$ cat src/rtl/mux_pkg.sv
// Shared definitions for the scanning channel multiplexer.
//   state_t      : sequencer state encoding
//   MODE_MANUAL  : mode input value selecting direct channel select
//   MODE_SCAN    : mode input value selecting round-robin scanning
package mux_pkg;

  typedef enum logic [1:0] {
    IDLE    = 2'd0,
    MANUAL  = 2'd1,
    SETTLE  = 2'd2,
    PRESENT = 2'd3
  } state_t;

  localparam logic MODE_MANUAL = 1'b0;
  localparam logic MODE_SCAN   = 1'b1;

endpackage

$ cat src/rtl/mux_scan_sequencer_if.sv
// Bus bundle between the channel sources / consumer and the sequencer.
//   din       : flattened channel data, channel k = din[k*WIDTH +: WIDTH]
//   mode      : manual (0) or scan (1)
//   sel_in    : manual channel select
//   en_mask   : per-channel enable
//   dwell     : settle cycles before a scan capture
//   out_ready : consumer ready
//   y/y_sel   : registered sample and the channel it came from
//   y_valid   : y/y_sel valid
//   scan_wrap : one-cycle pulse when the scan wraps around
// master drives the request side, slave is the sequencer.
interface mux_scan_sequencer_if #(
  parameter int WIDTH    = 3,
  parameter int CHANNELS = 8,
  parameter int DWELL_W  = 8
);
  localparam int SEL_W = $clog2(CHANNELS);

  logic [CHANNELS*WIDTH-1:0] din;
  logic                      mode;
  logic [SEL_W-1:0]          sel_in;
  logic [CHANNELS-1:0]       en_mask;
  logic [DWELL_W-1:0]        dwell;
  logic                      out_ready;
  logic [WIDTH-1:0]          y;
  logic [SEL_W-1:0]          y_sel;
  logic                      y_valid;
  logic                      scan_wrap;

  modport master (
    output din, mode, sel_in, en_mask, dwell, out_ready,
    input  y, y_sel, y_valid, scan_wrap
  );

  modport slave (
    input  din, mode, sel_in, en_mask, dwell, out_ready,
    output y, y_sel, y_valid, scan_wrap
  );
endinterface

$ cat src/rtl/mux_next_enabled.sv
// Circular priority search: returns the first set mask bit strictly above
// cur (wrapping through 0). With cur = CHANNELS-1 this yields the lowest
// enabled channel.
//   mask  : channel enables
//   cur   : search start (excluded unless it is the only set bit)
//   nxt   : next enabled index (cur when nothing is enabled)
//   wrap  : nxt <= cur, i.e. the search passed the top of the range
//   found : at least one mask bit set
module mux_next_enabled #(
  parameter int CHANNELS = 8,
  localparam int SEL_W = $clog2(CHANNELS)
) (
  input  logic [CHANNELS-1:0] mask,
  input  logic [SEL_W-1:0]    cur,
  output logic [SEL_W-1:0]    nxt,
  output logic                wrap,
  output logic                found
);

  logic [SEL_W-1:0] k;

  // Walk offsets from farthest to nearest so the nearest hit wins.
  // Offset CHANNELS lands back on cur itself (single-channel case).
  always_comb begin
    nxt   = cur;
    found = 1'b0;
    k     = '0;
    for (int off = CHANNELS; off >= 1; off--) begin
      k = SEL_W'((int'(cur) + off) % CHANNELS);
      if (mask[k]) begin
        nxt   = k;
        found = 1'b1;
      end
    end
    wrap = found && (nxt <= cur);
  end

endmodule

$ cat src/rtl/mux_scan_sequencer.sv
// Registered N-channel multiplexer with manual select and a scanning mode.
// Manual: y follows din[sel_in] with one cycle latency, valid when the
// selected channel is in range and enabled.
// Scan: visits enabled channels in ascending circular order, waits dwell
// cycles on each, captures once and holds the sample on a valid/ready
// handshake until the consumer takes it.
//   clk, rst : clock, asynchronous active-high reset
//   bus      : mux_scan_sequencer_if slave (data, controls, outputs)
module mux_scan_sequencer #(
  parameter int WIDTH    = 3,
  parameter int CHANNELS = 8,
  parameter int DWELL_W  = 8
) (
  input logic                  clk,
  input logic                  rst,
  mux_scan_sequencer_if.slave  bus
);
  import mux_pkg::*;

  localparam int SEL_W = $clog2(CHANNELS);
  localparam logic [SEL_W-1:0] LAST_CH = SEL_W'(CHANNELS - 1);

  logic [CHANNELS-1:0][WIDTH-1:0] ch_data;

  state_t           state, state_n;
  logic [SEL_W-1:0] cur_sel, cur_sel_n;
  logic [DWELL_W-1:0] cnt, cnt_n;
  logic [WIDTH-1:0] y_q, y_n;
  logic [SEL_W-1:0] y_sel_q, y_sel_n;
  logic             y_valid_q, y_valid_n;
  logic             scan_wrap_q, scan_wrap_n;

  logic [SEL_W-1:0] search_from, nxt;
  logic             nxt_wrap, any_en;
  logic             man_ok, abort;
  logic [WIDTH-1:0] man_data;

  assign ch_data = bus.din;

  // One search unit: from the current channel while presenting (next hop),
  // otherwise from the top index, which yields the lowest enabled channel.
  assign search_from = (state == PRESENT) ? cur_sel : LAST_CH;

  mux_next_enabled #(.CHANNELS(CHANNELS)) u_next (
    .mask  (bus.en_mask),
    .cur   (search_from),
    .nxt   (nxt),
    .wrap  (nxt_wrap),
    .found (any_en)
  );

  // Out-of-range selects (non power-of-two CHANNELS) give a clean zero.
  assign man_ok   = (int'(bus.sel_in) < CHANNELS) && bus.en_mask[bus.sel_in];
  assign man_data = man_ok ? ch_data[bus.sel_in] : '0;

  // Scan is dropped on a mode change or when nothing is left enabled.
  assign abort = (bus.mode == MODE_MANUAL) || !any_en;

  always_comb begin
    state_n     = state;
    cur_sel_n   = cur_sel;
    cnt_n       = cnt;
    y_n         = y_q;
    y_sel_n     = y_sel_q;
    y_valid_n   = y_valid_q;
    scan_wrap_n = 1'b0;
    case (state)
      IDLE: begin
        y_valid_n = 1'b0;
        if (bus.mode == MODE_MANUAL) begin
          state_n   = MANUAL;
          y_n       = man_data;
          y_sel_n   = bus.sel_in;
          y_valid_n = man_ok;
        end else if (any_en) begin
          state_n   = SETTLE;
          cur_sel_n = nxt;
          cnt_n     = bus.dwell;
        end
      end
      MANUAL: begin
        if (bus.mode == MODE_SCAN) begin
          state_n   = IDLE;
          y_valid_n = 1'b0;
        end else begin
          y_n       = man_data;
          y_sel_n   = bus.sel_in;
          y_valid_n = man_ok;
        end
      end
      SETTLE: begin
        if (abort) begin
          state_n   = IDLE;
          y_valid_n = 1'b0;
        end else if (cnt != '0) begin
          cnt_n = cnt - 1'b1;
        end else begin
          // Capture even if this channel was disabled during the dwell.
          state_n   = PRESENT;
          y_n       = ch_data[cur_sel];
          y_sel_n   = cur_sel;
          y_valid_n = 1'b1;
        end
      end
      PRESENT: begin
        if (abort) begin
          state_n   = IDLE;
          y_valid_n = 1'b0;
        end else if (y_valid_q && bus.out_ready) begin
          state_n     = SETTLE;
          y_valid_n   = 1'b0;
          cur_sel_n   = nxt;
          cnt_n       = bus.dwell;
          scan_wrap_n = nxt_wrap;
        end
      end
      default: state_n = IDLE;
    endcase
  end

  always_ff @(posedge clk or posedge rst) begin
    if (rst) begin
      state       <= IDLE;
      cur_sel     <= '0;
      cnt         <= '0;
      y_q         <= '0;
      y_sel_q     <= '0;
      y_valid_q   <= 1'b0;
      scan_wrap_q <= 1'b0;
    end else begin
      state       <= state_n;
      cur_sel     <= cur_sel_n;
      cnt         <= cnt_n;
      y_q         <= y_n;
      y_sel_q     <= y_sel_n;
      y_valid_q   <= y_valid_n;
      scan_wrap_q <= scan_wrap_n;
    end
  end

  assign bus.y         = y_q;
  assign bus.y_sel     = y_sel_q;
  assign bus.y_valid   = y_valid_q;
  assign bus.scan_wrap = scan_wrap_q;

endmodule
$ cat src/flat_wrapper.sv
// flat-port wrapper written by rule: the top's interface ports become plain ports
module mux_scan_sequencer_flat import mux_pkg::*;
#(
  parameter int WIDTH    = 3,
  parameter int CHANNELS = 8,
  parameter int DWELL_W  = 8
)
  (clk, rst, bus_din, bus_mode, bus_sel_in, bus_en_mask, bus_dwell, bus_out_ready, bus_y, bus_y_sel, bus_y_valid, bus_scan_wrap);
  mux_scan_sequencer_if #(.WIDTH(WIDTH), .CHANNELS(CHANNELS), .DWELL_W(DWELL_W)) bus_i ();
  input logic clk;
  input logic rst;
  input wire logic [$bits(bus_i.din)-1:0] bus_din;
  input wire logic [$bits(bus_i.mode)-1:0] bus_mode;
  input wire logic [$bits(bus_i.sel_in)-1:0] bus_sel_in;
  input wire logic [$bits(bus_i.en_mask)-1:0] bus_en_mask;
  input wire logic [$bits(bus_i.dwell)-1:0] bus_dwell;
  input wire logic [$bits(bus_i.out_ready)-1:0] bus_out_ready;
  output wire logic [$bits(bus_i.y)-1:0] bus_y;
  output wire logic [$bits(bus_i.y_sel)-1:0] bus_y_sel;
  output wire logic [$bits(bus_i.y_valid)-1:0] bus_y_valid;
  output wire logic [$bits(bus_i.scan_wrap)-1:0] bus_scan_wrap;
  assign bus_i.din = bus_din;
  assign bus_i.mode = bus_mode;
  assign bus_i.sel_in = bus_sel_in;
  assign bus_i.en_mask = bus_en_mask;
  assign bus_i.dwell = bus_dwell;
  assign bus_i.out_ready = bus_out_ready;
  assign bus_y = bus_i.y;
  assign bus_y_sel = bus_i.y_sel;
  assign bus_y_valid = bus_i.y_valid;
  assign bus_scan_wrap = bus_i.scan_wrap;
  mux_scan_sequencer #(.WIDTH(WIDTH), .CHANNELS(CHANNELS), .DWELL_W(DWELL_W)) u_core (.clk(clk), .rst(rst), .bus(bus_i));
endmodule
$ cat config.mk
export PLATFORM = ihp-sg13g2
export DESIGN_NAME = mux_scan_sequencer_flat
export DESIGN_NICKNAME = d
export VERILOG_FILES = /design/src/rtl/mux_pkg.sv /design/src/rtl/mux_scan_sequencer_if.sv /design/src/rtl/mux_next_enabled.sv /design/src/rtl/mux_scan_sequencer.sv /design/src/flat_wrapper.sv
export SDC_FILE = /design/constraint.sdc
export NUM_CORES = 1
export LEC_CHECK = 0
export BUFFER_PORTS_ARGS = -buffer_cell sg13g2_buf_4
export CELL_PAD_IN_SITES_DETAIL_PLACEMENT = 0
export CELL_PAD_IN_SITES_GLOBAL_PLACEMENT = 2
export CORE_MARGIN = 17
export CORE_UTILIZATION = 37
export CTS_CLUSTER_SIZE = 7
export DETAILED_ROUTE_END_ITERATION = 7
export PLACE_DENSITY = 0.84
export SYNTH_ARGS = -nofsm -noshare
export SYNTH_HDL_FRONTEND = slang
export SYNTH_HIERARCHICAL = 1
export SYNTH_SLANG_ARGS = --single-unit
$ cat constraint.sdc
create_clock -name clk -period 2.9 [get_ports clk]
set_clock_uncertainty 0.1 [all_clocks]
set_input_delay 0.145 -clock clk [delete_from_list [all_inputs] [get_ports clk]]
set_output_delay 0.145 -clock clk [all_outputs]
set_load 0.02 [all_outputs]
* Yosys cells after proc, flatten, opt, wreduce, memory -nomap -nowiden
Cells that the tools add are included.
** Storage, ports and cells
- Output and inout bits :: 8
- Logic and storage cells :: 135
- Bits in registers :: 21
- Input port bits :: 47
** Cells by class
- $add $sub $neg :: 9
- Reductions and logical operators :: 15
- Equality and inequality tests :: 15
- Muxes and demuxes :: 77
- Order comparisons :: 11
- Bitwise gates (word level) :: 1
** Operators with widths (number)
- $mux 3 :: 22
- $mux 8 :: 6
- $lt 3x4->1 const B :: 10
- $bmux 1 s3 :: 9
- $mux 1 :: 25
- $pmux 8 s3 :: 1
- $bmux 3 s3 :: 2
- $pmux 3 s2 :: 3
- $mux 2 :: 7
- $ne 2x2->1 const B :: 7
- $add 3x3->3 const B :: 4
- $ne 3x2->1 const B :: 3
- $pmux 2 s4 :: 1
- $reduce_and 4->1 :: 2
- $reduce_bool 8->1 :: 1
- $sub 8x1->8 const B :: 1
- $reduce_and 7->1 :: 1
- $add 3x1->3 const B :: 2
- $add 3x2->3 const B :: 2
- $reduce_and 5->1 :: 1
- $eq 2x2->1 const B :: 2
- $ne 2x1->1 const B :: 2
- $reduce_bool 2->1 :: 2
- $le 3x3->1 :: 1
- 10 further kinds :: 11

* Logic depth before layout (Yosys ltp)
Gate-level depths: netlist of run 1.
- Word-level depth :: 18
- Mapped depth :: 16

* Cells and area by module
The synthesis of run 1 kept the hierarchy.
** Modules (own cells, without submodules)
- mux_scan_sequencer :: area each 2792.2 µm², cells an instance 160, seq. area each 1028.8 µm², instances 1
- mux_next_enabled :: area each 1542.2 µm², cells an instance 110, seq. area each 0.0 µm², instances 1

* Least setup slack after synthesis of run 1
Ideal clock, no wire load.
- Kind :: flip-flop to flip-flop
- Start point :: reg u_core.state[1]
- End point :: reg u_core.cnt[5]
- Cell stages (with the launch flop) :: 17
- Required time :: 2.672 ns
- Buffers on the path :: 4
- Arrival time :: 1.858 ns
- Setup time :: 0.128 ns
- Clock period less this slack :: 2.086 ns
- Path slack :: 0.814 ns
- Cell sequence :: dfrbpq_1 -> buf_4 -> nand2_1 -> or2_1 -> buf_16 -> buf_16 -> nand2_2 -> xnor2_1 -> mux2_2 -> nor4_2 -> nand2_1 -> nand2_1 -> a21oi_1 -> nand2_1 -> buf_2 -> o21ai_1 -> o21ai_1
** On the way
- Word-level cells in the longest chain between the ends :: 17
- Elaborated cells between the ends (all ways) :: 47
- Classes of those cells :: add/sub: 8; eq/ne: 8; mux: 26; reduce/logical: 5
** Ends and longest elaborated chain
- start, declared :: RTL line mux_scan_sequencer.sv:25 : state_t state, state_n;
- start signal, assigned :: RTL line mux_scan_sequencer.sv:131 : state <= state_n;
- $eq 2x2->1 * :: RTL line mux_scan_sequencer.sv:42 : assign search_from = (state == PRESENT) ? cur_sel : LAST_CH;
- $mux 3 * :: RTL line mux_scan_sequencer.sv:42
- named net u_core.search_from[0] :: RTL line mux_scan_sequencer.sv:33 : logic [SEL_W-1:0] search_from, nxt;
- $add 3x1->3 :: RTL line mux_next_enabled.sv:29 : k = SEL_W'((int'(cur) + off) % CHANNELS);
- $bmux 1 s3 :: RTL line mux_next_enabled.sv:30 : if (mask[k]) begin
- $mux 1 (not written as such) :: RTL line mux_next_enabled.sv:30
- $mux 1 (7 in a row) :: RTL line mux_next_enabled.sv:30
- $mux 1 * :: RTL line mux_next_enabled.sv:30
- named net u_core.any_en :: RTL line mux_scan_sequencer.sv:34 : logic nxt_wrap, any_en;
- $logic_not 1->1 :: RTL line mux_scan_sequencer.sv:57 : assign abort = (bus.mode == MODE_MANUAL) || !any_en;
- $logic_or 1x1->1 :: RTL line mux_scan_sequencer.sv:57
- $ne 2x2->1 (no line)
- $reduce_and 7->1 (no line) *
- end signal, assigned :: RTL line mux_scan_sequencer.sv:133 : cnt <= cnt_n;
- end, declared :: RTL line mux_scan_sequencer.sv:27 : logic [DWELL_W-1:0] cnt, cnt_n;
Mark *: on every way through the listed nets, which the timed path passes. The rest lies on a longest branch. The select of a mux whose other input is x is not followed.
A chain may end at the register's enable or synchronous reset.

* Final worst setup path of run 1
- Start point :: reg u_core.state[0]
- End point :: reg u_core.cnt[5]
The elaborated chain is that of the path after synthesis.

==> results of run 1 <==
layer usage:
metal,routed length (um),share of wire
Metal5,0,0
Metal4,115,0.013
Metal2,5268,0.59
Metal3,3611,0.40
worst register-to-register path, stage by stage, from the launching register on:
cell	delay, ns
dfrbpq_1	0.18
nand2_1	0.07
or2_1	0.21
buf_4	0.20
mux2_1	0.20
mux2_1	0.14
mux2_2	0.17
nor4_1	0.21
nand2_1	0.15
nand2_1	0.12
a21oi_1	0.10
nand2_1	0.13
buf_1	0.19
o21ai_1	0.10
o21ai_1	0.04
worst paths after layout:
| kind | from | to | depth (start not counted) |
|---|---|---|---|
| worst min-delay path | bus_dwell[7] | u_core/cnt[7] | 3 |
| worst max register to register | u_core/state[0] | u_core/cnt[5] | 14 |
| min in group asynchronous | rst | u_core/state[0] | 2 |
| worst max-delay path | u_core/state[0] | u_core/cnt[5] | 14 |
| max in group asynchronous | rst | u_core/bus.y[0] | 3 |
| worst min register to register | u_core/bus.y[2] | u_core/bus.y[2] | 2 |
final cells by class:
type,instances,area (sq um),share of cell area
clock buffer,5,72.58,0.01427
clock inverter,3,16.33,0.003210
inverter,15,85.28,0.01676
multi-input combinational,214,2890,0.5681
sequential,21,1029,0.2022
timing repair buffer,82,994.3,0.1954
sequential cells by signal, indices dropped and copies added (netlist names):
register and count:
u_core/bus.y_sel 3, u_core/bus.y 3, u_core/state 2, u_core/cur_sel 3
u_core/bus.y_valid 1, u_core/bus.scan_wrap 1, u_core/cnt 8
synth_stat cells (all sizes together), types with 3 or more instances:
library cell	n
a21o	5
a21oi	34
a22oi	5
and2	11
buf	20
dfrbpq	21
inv	15
mux2	23
mux4	22
nand2	15
nand2b	9
nand3	7
nor2	21
nor2b	3
nor3	4
nor4	6
o21ai	32
or2	5
or3	3
xnor2	3
logic make-up (layout without fill, tap and decap cells):
| group | count (synthesis) | after routing | synth area share |
|---|---|---|---|
| multiplexers | 45 | 45 | 0.2905 |
| flip-flops | 21 | 21 | 0.2373 |
| AO/OA/AOI/OAI | 78 | 78 | 0.1770 |
| buffers and inverters | 35 | 105 | 0.09586 |
| XOR/XNOR | 3 | 3 | 0.01005 |
| AND/OR/NAND/NOR | 88 | 88 | 0.1892 |
power groups by stage:
| stage | Clock, mW | Combinational (mW) | Sequential (mW) |
|---|---|---|---|
| final | 0.133 | 0.557 | 0.526 |
| after global routing | 0.149 | 0.608 | 0.535 |
| after CTS | 0.136 | 0.560 | 0.527 |
| after detailed placement | 0 | 0.557 | 0.532 |
| after global placement | 0 | 0.555 | 0.533 |
| after floorplan | 0 | 0.427 | 0.534 |
==> metrics.md, run 1 <==
| Metric | Value |
|---|---|
| GR Layer Usage Metal3 | `0.09315` |
| Nets@finish | `386` |
| Int Power | `around 860 uW` |
| Io pins | `55` |
| Total chip power | `1.217 mW` |
| Worst EP arrival | `~2.4 ns` |
| Dpl ws | `around 0.47 ns` |
| Cell area after synthesis | `4335 sq um` |
| Power per cell area | `between 200 and 250 nW/um^2` |
| Gpl congestion | `approximately 0.5` |
| CTS Buffer Depth | `2` |
| Most common cell after layout, fill and taps aside | `buf_4` |
| Vias | `2199` |
| Post-CTS setup buffer count | `0` |
| ANT nets after route | `0` |
| Max_cap viols | `0` |
| Clock power share | `0.109` |
| Initial DRC Count | `between 100 and 150` |
| P_sw | `between 300 and 400 uW` |
| Setup Viol. Count Final | `0` |
| CORE AREA | `around 11000 sq um` |
| Filler instances | `around 730` |
| First-pass GRT wire length | `14640 um` |
| Fmax | `between 400 and 500 MHz` |
| RSZ-0062 raised after global routing | `false` |
| Period utilization | `0.8422` |
| Htree depth | `2` |
| Pleak | `~420 nW` |
| Pins over their fanout limit | `0` |
| Sw Share | `0.2955` |
| Synth area leaders | `dfrbpq_1, mux4_1, mux2_1, o21ai_1, a21oi_1` |
| Post-synth top area cell | `dfrbpq_1` |
| Crit-path max cell delay | `0.21 ns` |
| Antenna cells | `0` |
| Initial Util | `0.3809` |
| Fin cells | `340` |
| GR Layer Usage Metal2 | `0.1664` |
| Area of placed instances | `~5000 sq um` |
| Well Taps | `0` |
| Placed cells | `332` |
| Die Y | `roughly 140 um` |
| Post-CTS Hold Buffers | `0` |
| Critical Path RT | `around 2.9 ns` |
| Drt first pass iters | `4` |
| CP endpoint kind | `flip-flop` |
| Startpoint types | `flip-flop` |
| CP max-delay cell | `or2_1` |
| Final hold vios | `0` |
| Die area | `20230 sq um` |
| Syn nets | `between 300 and 400` |
| Most Used Layer, Global Route | `Metal2` |
| Worst-Margin Slew | `around 0.37 ns` |
| CP Buf/Inv Count | `2` |
| Global-route usage over all layers | `0.06280` |
| Via/cell ratio | `approximately 6.5` |
| Initial antenna violation count | `0` |
| Clock latency at the later pin of the worst-skew pair | `approximately 0.19 ns` |
| DRC violations left | `0` |
| Final setup margin | `approximately 0.46 ns` |
| CTS tree | `built` |
| Reg clk slew, reported paths | `about 0.050 ns` |
| Total gr overflow | `0` |
| Syn_area_per_cell | `approximately 16 sq um` |
| Crit path max fanout | `8` |
| Share of layout cells above drive strength 1 | `0.2265` |
| Cell repeated most along the worst path | `nand2_1` |
| Slew Viols, Final | `0` |
| Leading cell types in the layout, fill and taps excluded | `buf_4, o21ai_1, a21oi_1` |
| Setup_tns | `0 ns` |
| Post-CTS sizing | `0` |
| Outcome | `completed` |
| CTS root buffer | `buf_4` |
| Hold slack final | `approximately 0.023 ns` |
| FF+latch count, synth | `21` |
| Sequential-to-total area share from yosys stat | `0.2373` |
| Area grow syn2layout | `17.37%` |
| Comb power frac | `0.458` |
| Cell Rows | `28` |
| Vias in the first global route | `around 2300` |
| Final core occ | `0.4471` |
| TritonCTS Buffers | `5` |
| Detailed Place HPWL | `between 7000 and 8000 um` |
| Synth top area share | `0.2373` |
| Crit path cell chain | `nand2_1 > or2_1 > buf_4 > mux2_1 > mux2_1 > mux2_2 > nor4_1 > nand2_1 > nand2_1 > a21oi_1 > nand2_1 > buf_1 > o21ai_1 > o21ai_1` |
| Largest net degree at the start of global routing | `9` |
| GR Util Metal4 | `0` |
| R2r setup slk | `0.46 ns` |
| CP top delay family | `simple AND/OR/NAND/NOR gates` |
| Synth Flop Type | `dfrbpq_1` |
| Cells after Synth | `270` |
| Worst slew margin | `0.8524` |
| Hold WC Path Type | `input pin to flip-flop` |
| Average wire per standard cell | `26.46 um` |
| Synth cell types | `35` |
| Synth warnings | `5` |
| IO buf count | `54` |
| Tmin final | `2.442 ns` |
| Worst VDD drop | `between 2 and 3 mV` |
| CTS sink count | `21` |
| DRT Wirelength | `approximately 9000 um` |
| Finished Cell Area | `around 5100 sq um` |
| Chip Width | `around 140 um` |
| Crit Path Class | `flip-flop to flip-flop` |
| Register share of total power | `0.433` |
(Power assumes the default switching activity.)
==> run 2: changes to the inputs <==
ABC_AREA = 1   (was default)
CORE_UTILIZATION = 32   (was 37)
clock period = 2.3 ns   (was 2.9 ns; I/O delays follow)
==> run 2 against run 1 <==
Cell area rose by 3.7%. Global-route usage shrank 0.26 points. Power rose by 75%. Worst hold slack got worse by 0.0054 ns. Setup slack lost 0.27 ns. Fmax increased by 15%. Critical endpoint is now u_core/cnt[1].
==> metrics.md, run 2 <==
| Metric | Value |
|---|---|
| Power per cell area | `403.3 nW/um^2` |
| Outcome | `completed` |
| Drt first pass iters | `4` |
| Final hold vios | `0` |
| Crit path max fanout | `6` |
| Sequential-to-total area share from yosys stat | `0.2487` |
| Cell repeated most along the worst path | `nand2_1` |
| Vias | `roughly 2700` |
| Via/cell ratio | `between 5 and 6` |
| Synth cell types | `26` |
| Worst slew margin | `0.9026` |
| Final core occ | `0.4248` |
| Syn_area_per_cell | `around 11 sq um` |
| Sw Share | `0.4089` |
| Synth warnings | `5` |
| Number of flip-flops in the largest register | `8` |
| Total chip power | `about 2.1 mW` |
| Crit-path max cell delay | `between 0.15 and 0.2 ns` |
| Cells after Synth | `about 400` |
| Setup_tns | `0 ns` |
| Worst EP arrival | `a little over 2 ns` |
| Comb power frac | `0.552` |
| Clock power share | `0.083` |
| Critical Path RT | `approximately 2.3 ns` |
| Period utilization | `0.9200` |
| Die Y | `roughly 150 um` |
| Initial Util | `0.3331` |
| CP max-delay cell | `dfrbpq_1` |
| Slew Viols, Final | `0` |
| First-pass GRT wire length | `between 15000 and 20000 um` |
| Hold WC Path Type | `input pin to flip-flop` |
| Average wire per standard cell | `around 20 um` |
| Reg clk slew, reported paths | `approximately 0.040 ns` |
| Worst VDD drop | `10.53 mV` |
| Reg with most FFs | `u_core/cnt` |
| Pins over their fanout limit | `0` |
| CP top delay family | `simple AND/OR/NAND/NOR gates` |
| Register share of total power | `0.366` |
| Largest net degree at the start of global routing | `9` |
| CP Buf/Inv Count | `4` |
| Gpl congestion | `roughly 0.48` |
| Area of placed instances | `5024 sq um` |
| ANT nets after route | `0` |
| Synth Flop Type | `dfrbpq_1` |
| Vias in the first global route | `2735` |
| CTS sink count | `21` |
| Initial DRC Count | `147` |
| Htree depth | `2` |
| Finished Cell Area | `5274 sq um` |
| Global-route usage over all layers | `0.06017` |
| Die area | `between 20000 and 25000 sq um` |
| Top-count cell post-synth | `nand2_1` |
| TritonCTS Buffers | `5` |
| P_sw | `869.7 uW` |
| DRT Wirelength | `around 10000 um` |
| Area grow syn2layout | `27.50%` |
| Syn nets | `about 440` |
| Max_cap viols | `0` |
| Chip Width | `between 100 and 150 um` |
| Int Power | `1.257 mW` |
| Cell area after synthesis | `just over 4000 sq um` |
| Post-synth top cells | `nand2_1, o21ai_1, inv_1, a21oi_1, nor2_1` |
| CTS root buffer | `buf_4` |
| Crit path cell chain | `nand2_1 > inv_1 > nand2_2 > buf_1 > xnor2_1 > buf_2 > mux2_1 > nor2_2 > nor2_2 > nand2_1 > nor4_2 > nand2_1 > nand2_1 > nor2_1 > and2_1 > nand2_1 > nand2_2 > buf_2 > o21ai_1` |
| Io pins | `55` |
| Initial antenna violation count | `0` |
| CTS tree | `built` |
| Clock latency at the later pin of the worst-skew pair | `between 0.15 and 0.2 ns` |
| Crit Path Class | `flip-flop to flip-flop` |
| CP endpoint kind | `flip-flop` |
| Tmin final | `between 2 and 2.5 ns` |
| Leading cell types in the layout, fill and taps excluded | `nand2_1, o21ai_1, buf_4` |
| Cell Rows | `29` |
| Synth area leaders | `dfrbpq_1, nand2_1, o21ai_1, a21oi_1, inv_1` |
| Synth top area share | `0.2487` |
| Pleak | `between 400 and 500 nW` |
| Well Taps | `0` |
| Nets@finish | `roughly 530` |
| IO buf count | `54` |
| CTS Buffer Depth | `2` |
| Fmax | `472.6 MHz` |
| Most common cell after layout, fill and taps aside | `nand2_1` |
| CORE AREA | `around 12000 sq um` |
| Post-synth top area cell | `dfrbpq_1` |
| Detailed Place HPWL | `between 8000 and 9000 um` |
| Startpoint types | `flip-flop` |
| Setup Viol. Count Final | `0` |
| DRC violations left | `0` |
| FF+latch count, synth | `21` |
| Total gr overflow | `0` |
| Worst-Margin Slew | `roughly 0.24 ns` |
| Share of layout cells above drive strength 1 | `0.2119` |
| Antenna cells | `0` |
## run 2: changes by cell type after synthesis, sizes merged, moves of 10 or more
cell and change:
a21oi +16, and2 -10, inv +41, mux2 -19
mux4 -22, nand2 +86, nor2 +20, o21ai +30
## run 2: metrics by stage
step                      cells  hold WS (ns)  setup slack [ns]
final                       486       0.01752            0.1840
after global routing        486       0.01042          -0.03031
after CTS                   473      0.006020          0.001535
after detailed placement    465        0.1868           0.02734
after global placement      465        0.1869            0.1276
after floorplan             390        0.1211           0.09938
## run 2: worst reg2reg max path: stages (launching register included)
cell and delay [ns]:
dfrbpq_1 0.19, nand2_1 0.05, inv_1 0.07, nand2_2 0.10
buf_1 0.09, xnor2_1 0.09, buf_2 0.11, mux2_1 0.16
nor2_2 0.05, nor2_2 0.09, nand2_1 0.11, nor4_2 0.11
nand2_1 0.11, nand2_1 0.08, nor2_1 0.05, and2_1 0.09
nand2_1 0.05, nand2_2 0.07, buf_2 0.11, o21ai_1 0.09
## run 2: layout make-up
class	instances	area, sq um
clock inverter	3	16.33
fill	830	7143
inverter	56	313.9
multi-input combinational	302	2711
sequential	21	1029
clock buffer	5	72.58
timing repair buffer	99	1132
## run 2: timing repair
item                                    CTS  global route
setup buffers                             0            13
hold buffers                              0             0
endpoints found under the setup margin    0            18
resized for setup                         0            14
hold endpoints to repair                  0             0
## run 2: cell families (layout without fill, tap and decap cells)
logic type / Yosys count / after routing / synth area share
AND/OR/NAND/NOR: 178 / 178 / 0.3487
XOR/XNOR: 7 / 7 / 0.02456
AO/OA/AOI/OAI: 113 / 113 / 0.2522
flip-flops: 21 / 21 / 0.2487
buffers and inverters: 67 / 163 / 0.1083
multiplexers: 4 / 4 / 0.01754
## run 2: power by group through the flow
stage	sequential [mW]	combinational, mW	clock, mW
detailed placement	0.785	1.11	0
finish	0.778	1.17	0.176
global placement	0.785	1.11	0
CTS	0.779	1.12	0.181
global route	0.790	1.33	0.200
floorplan	0.811	0.756	0
## run 2: worst paths after layout
path | startpoint | end | slack, ns | depth (start not counted)
setup / recovery | u_core/state[0] | u_core/cnt[1] | 0.18 | 19
hold / removal | bus_out_ready | u_core/bus.scan_wrap | 0.02 | 3
setup reg to reg | u_core/state[0] | u_core/cnt[1] | 0.18 | 19
hold reg to reg | u_core/bus.y[0] | u_core/bus.y[0] | 0.20 | 2
max in group asynchronous | rst | u_core/cnt[6] | 1.60 | 3
min in group asynchronous | rst | u_core/bus.y_sel[1] | 0.19 | 2
## run 2: layer usage
| layer | wire length [um] | vias up | track usage |
|---|---|---|---|
| Metal3 | 4513 | 45 | 0.1000 |
| Metal4 | 238 | 0 | 0.002318 |
| Metal2 | 5002 | 1206 | 0.1433 |
| Metal1 | - | 1466 | - |
| Metal5 | 0 | - | 0 |
==> run 3: changes to the inputs <==
HOLD_SLACK_MARGIN = 0.05   (was default)
REMOVE_ABC_BUFFERS = 1   (was default)
==> run 3 against run 2 <==
Via count shrank 3.8%. Fmax rose by 1.5%. Core utilization grew 0.28 points. Non-clock buffer count unchanged. Global-route usage barely moved. Sequential share of layout area is 0.13 points lower. Sequential power barely moved. Combinational power about the same. Critical path depth increased by 1. Cell area grew 0.65%. Setup slack gained 0.031 ns. Largest power group unchanged.
==> metrics.md, run 3 (same netlist as run 2, synthesis figures left out) <==
| Metric | Value |
|---|---|
| GR Layer Usage Metal2 | `0.1595` |
| Tmin final | `between 2 and 2.5 ns` |
| Fin cells | `between 400 and 500` |
| GR Layer Usage Metal3 | `0.08997` |
| CTS Buffer Depth | `2` |
| Worst slew margin | `0.9168` |
| Final hold vios | `0` |
| Nets@finish | `roughly 530` |
| Final core occ | `0.4275` |
| Placed cells | `approximately 470` |
| Reg clk slew, reported paths | `0.04 ns` |
| Die area | `approximately 22000 sq um` |
| Outcome | `completed` |
| Period utilization | `0.9064` |
| Worst VDD drop | `5.845 mV` |
| Chip Width | `between 100 and 150 um` |
| Startpoint types | `flip-flop` |
| Pins over their fanout limit | `0` |
| Dpl ws | `between 0.1 and 0.15 ns` |
| Power per cell area | `approximately 400 nW/um^2` |
| Worst-Margin Slew | `approximately 0.21 ns` |
| Total gr overflow | `0` |
| Global-route usage over all layers | `0.06035` |
| Finished Cell Area | `around 5300 sq um` |
| Number of flip-flops in the largest register | `8` |
| Initial DRC Count | `146` |
| Critical Path RT | `about 2.3 ns` |
| Worst EP arrival | `2.05 ns` |
| Pleak | `464.2 nW` |
| Final setup margin | `between 0.2 and 0.25 ns` |
| IO buf count | `54` |
| CTS tree | `built` |
| Gpl congestion | `between 0.4 and 0.5` |
| Share of layout cells above drive strength 1 | `0.2202` |
| TritonCTS Buffers | `5` |
| Hold slack final | `around 0.055 ns` |
| Largest net degree at the start of global routing | `9` |
| CP endpoint kind | `flip-flop` |
| Area grow syn2layout | `28.33%` |
| DRT Wirelength | `approximately 9600 um` |
| Htree depth | `2` |
| Fmax | `approximately 480 MHz` |
| Well Taps | `0` |
| Max_cap viols | `0` |
| Crit path max fanout | `6` |
| Average wire per standard cell | `19.78 um` |
| Drt first pass iters | `4` |
| Most common cell after layout, fill and taps aside | `nand2_1` |
| Hold WC Path Type | `input pin to flip-flop` |
| RSZ-0062 raised after global routing | `true` |
| Leading cell types in the layout, fill and taps excluded | `nand2_1, o21ai_1, buf_4` |
| CTS root buffer | `buf_4` |
| Vias | `about 2600` |
| ANT nets after route | `0` |
| Filler instances | `~840` |
| GR Util Metal4 | `0` |
| Antenna cells | `0` |
| Via/cell ratio | `between 5 and 6` |
| Clock latency at the later pin of the worst-skew pair | `roughly 0.19 ns` |
| Cell Rows | `29` |
| Most Used Layer, Global Route | `Metal2` |
| DRC violations left | `0` |
| Total chip power | `approximately 2.1 mW` |
| Slew Viols, Final | `0` |
| Initial antenna violation count | `0` |
| CTS sink count | `21` |
| Reg with most FFs | `u_core/cnt` |
| First-pass GRT wire length | `approximately 16000 um` |
| Crit Path Class | `flip-flop to flip-flop` |
| Initial Util | `0.3331` |
| Detailed Place HPWL | `8231 um` |
| Vias in the first global route | `2620` |
| Setup_tns | `0 ns` |
| Io pins | `55` |
| CORE AREA | `12420 sq um` |
| Setup Viol. Count Final | `0` |
| Area of placed instances | `roughly 5000 sq um` |
| Die Y | `147.7 um` |
-- run 3: cell types whose count changed in the layout (fill, tap and decap cells not counted) --
cell           change
buf_1              -4
dlygate4sd3_1      +3
buf_2              +2
nand2_1            -2
nand2_2            +2
buf_4              -1
inv_1              -1
inv_4              +1
mux2_1             -1
mux2_2             +1
nor2_1             +1
nor2_2             -1
-- run 3: what timing repair did --
item                                    4_1_cts  5_1_grt
hold buffers                                  3        0
hold endpoints to repair                      3        0
setup buffers                                 0        7
endpoints found under the setup margin        0       18
gates resized for setup                       0       18
-- run 3: worst max-delay path, stage by stage, from the launching register on --
cell	delay, ns
dfrbpq_1	0.19
nand2_1	0.07
inv_2	0.06
buf_1	0.11
nand2_2	0.08
buf_2	0.13
xnor2_1	0.14
inv_1	0.07
nor2_1	0.10
nor2_1	0.06
inv_1	0.09
nor4_2	0.06
nand2_2	0.04
nand2_1	0.10
nor2_2	0.08
and2_1	0.11
nand2_1	0.07
nand2_2	0.07
buf_2	0.12
nand3_1	0.08
o21ai_1	0.04
-- run 3: layout make-up --
cell class                 count  area (sq um)  area share
inverter                      56         319.3     0.06015
multi-input combinational    302          2716      0.5116
timing repair buffer          99          1156      0.2177
sequential                    21          1029      0.1938
clock inverter                 3         16.33    0.003076
clock buffer                   5         72.58     0.01367
-- run 3: worst paths after layout --
path                       slack (ns)         endpoint            start  cells past startpoint
max                              0.22    u_core/cnt[1]  u_core/state[0]                     20
min                              0.06    u_core/cnt[5]     bus_dwell[5]                      3
max reg2reg                      0.22    u_core/cnt[1]  u_core/state[0]                     20
min reg2reg                      0.20    u_core/cnt[7]    u_core/cnt[7]                      2
max in group asynchronous        1.51    u_core/cnt[3]              rst                      4
min in group asynchronous        0.16  u_core/bus.y[1]              rst                      2
-- run 3: power breakdown --
part	internal, mW	switching, mW
logic	0.467	0.714
clock network	0.0839	0.0800
registers	0.714	0.0666
total	1.26	0.860
-- run 3: routing by layer --
| layer | wire [um] | part of all wire |
|---|---|---|
| Metal3 | 3964 | 0.41 |
| Metal5 | 0 | 0 |
| Metal2 | 5546 | 0.58 |
| Metal4 | 101 | 0.011 |
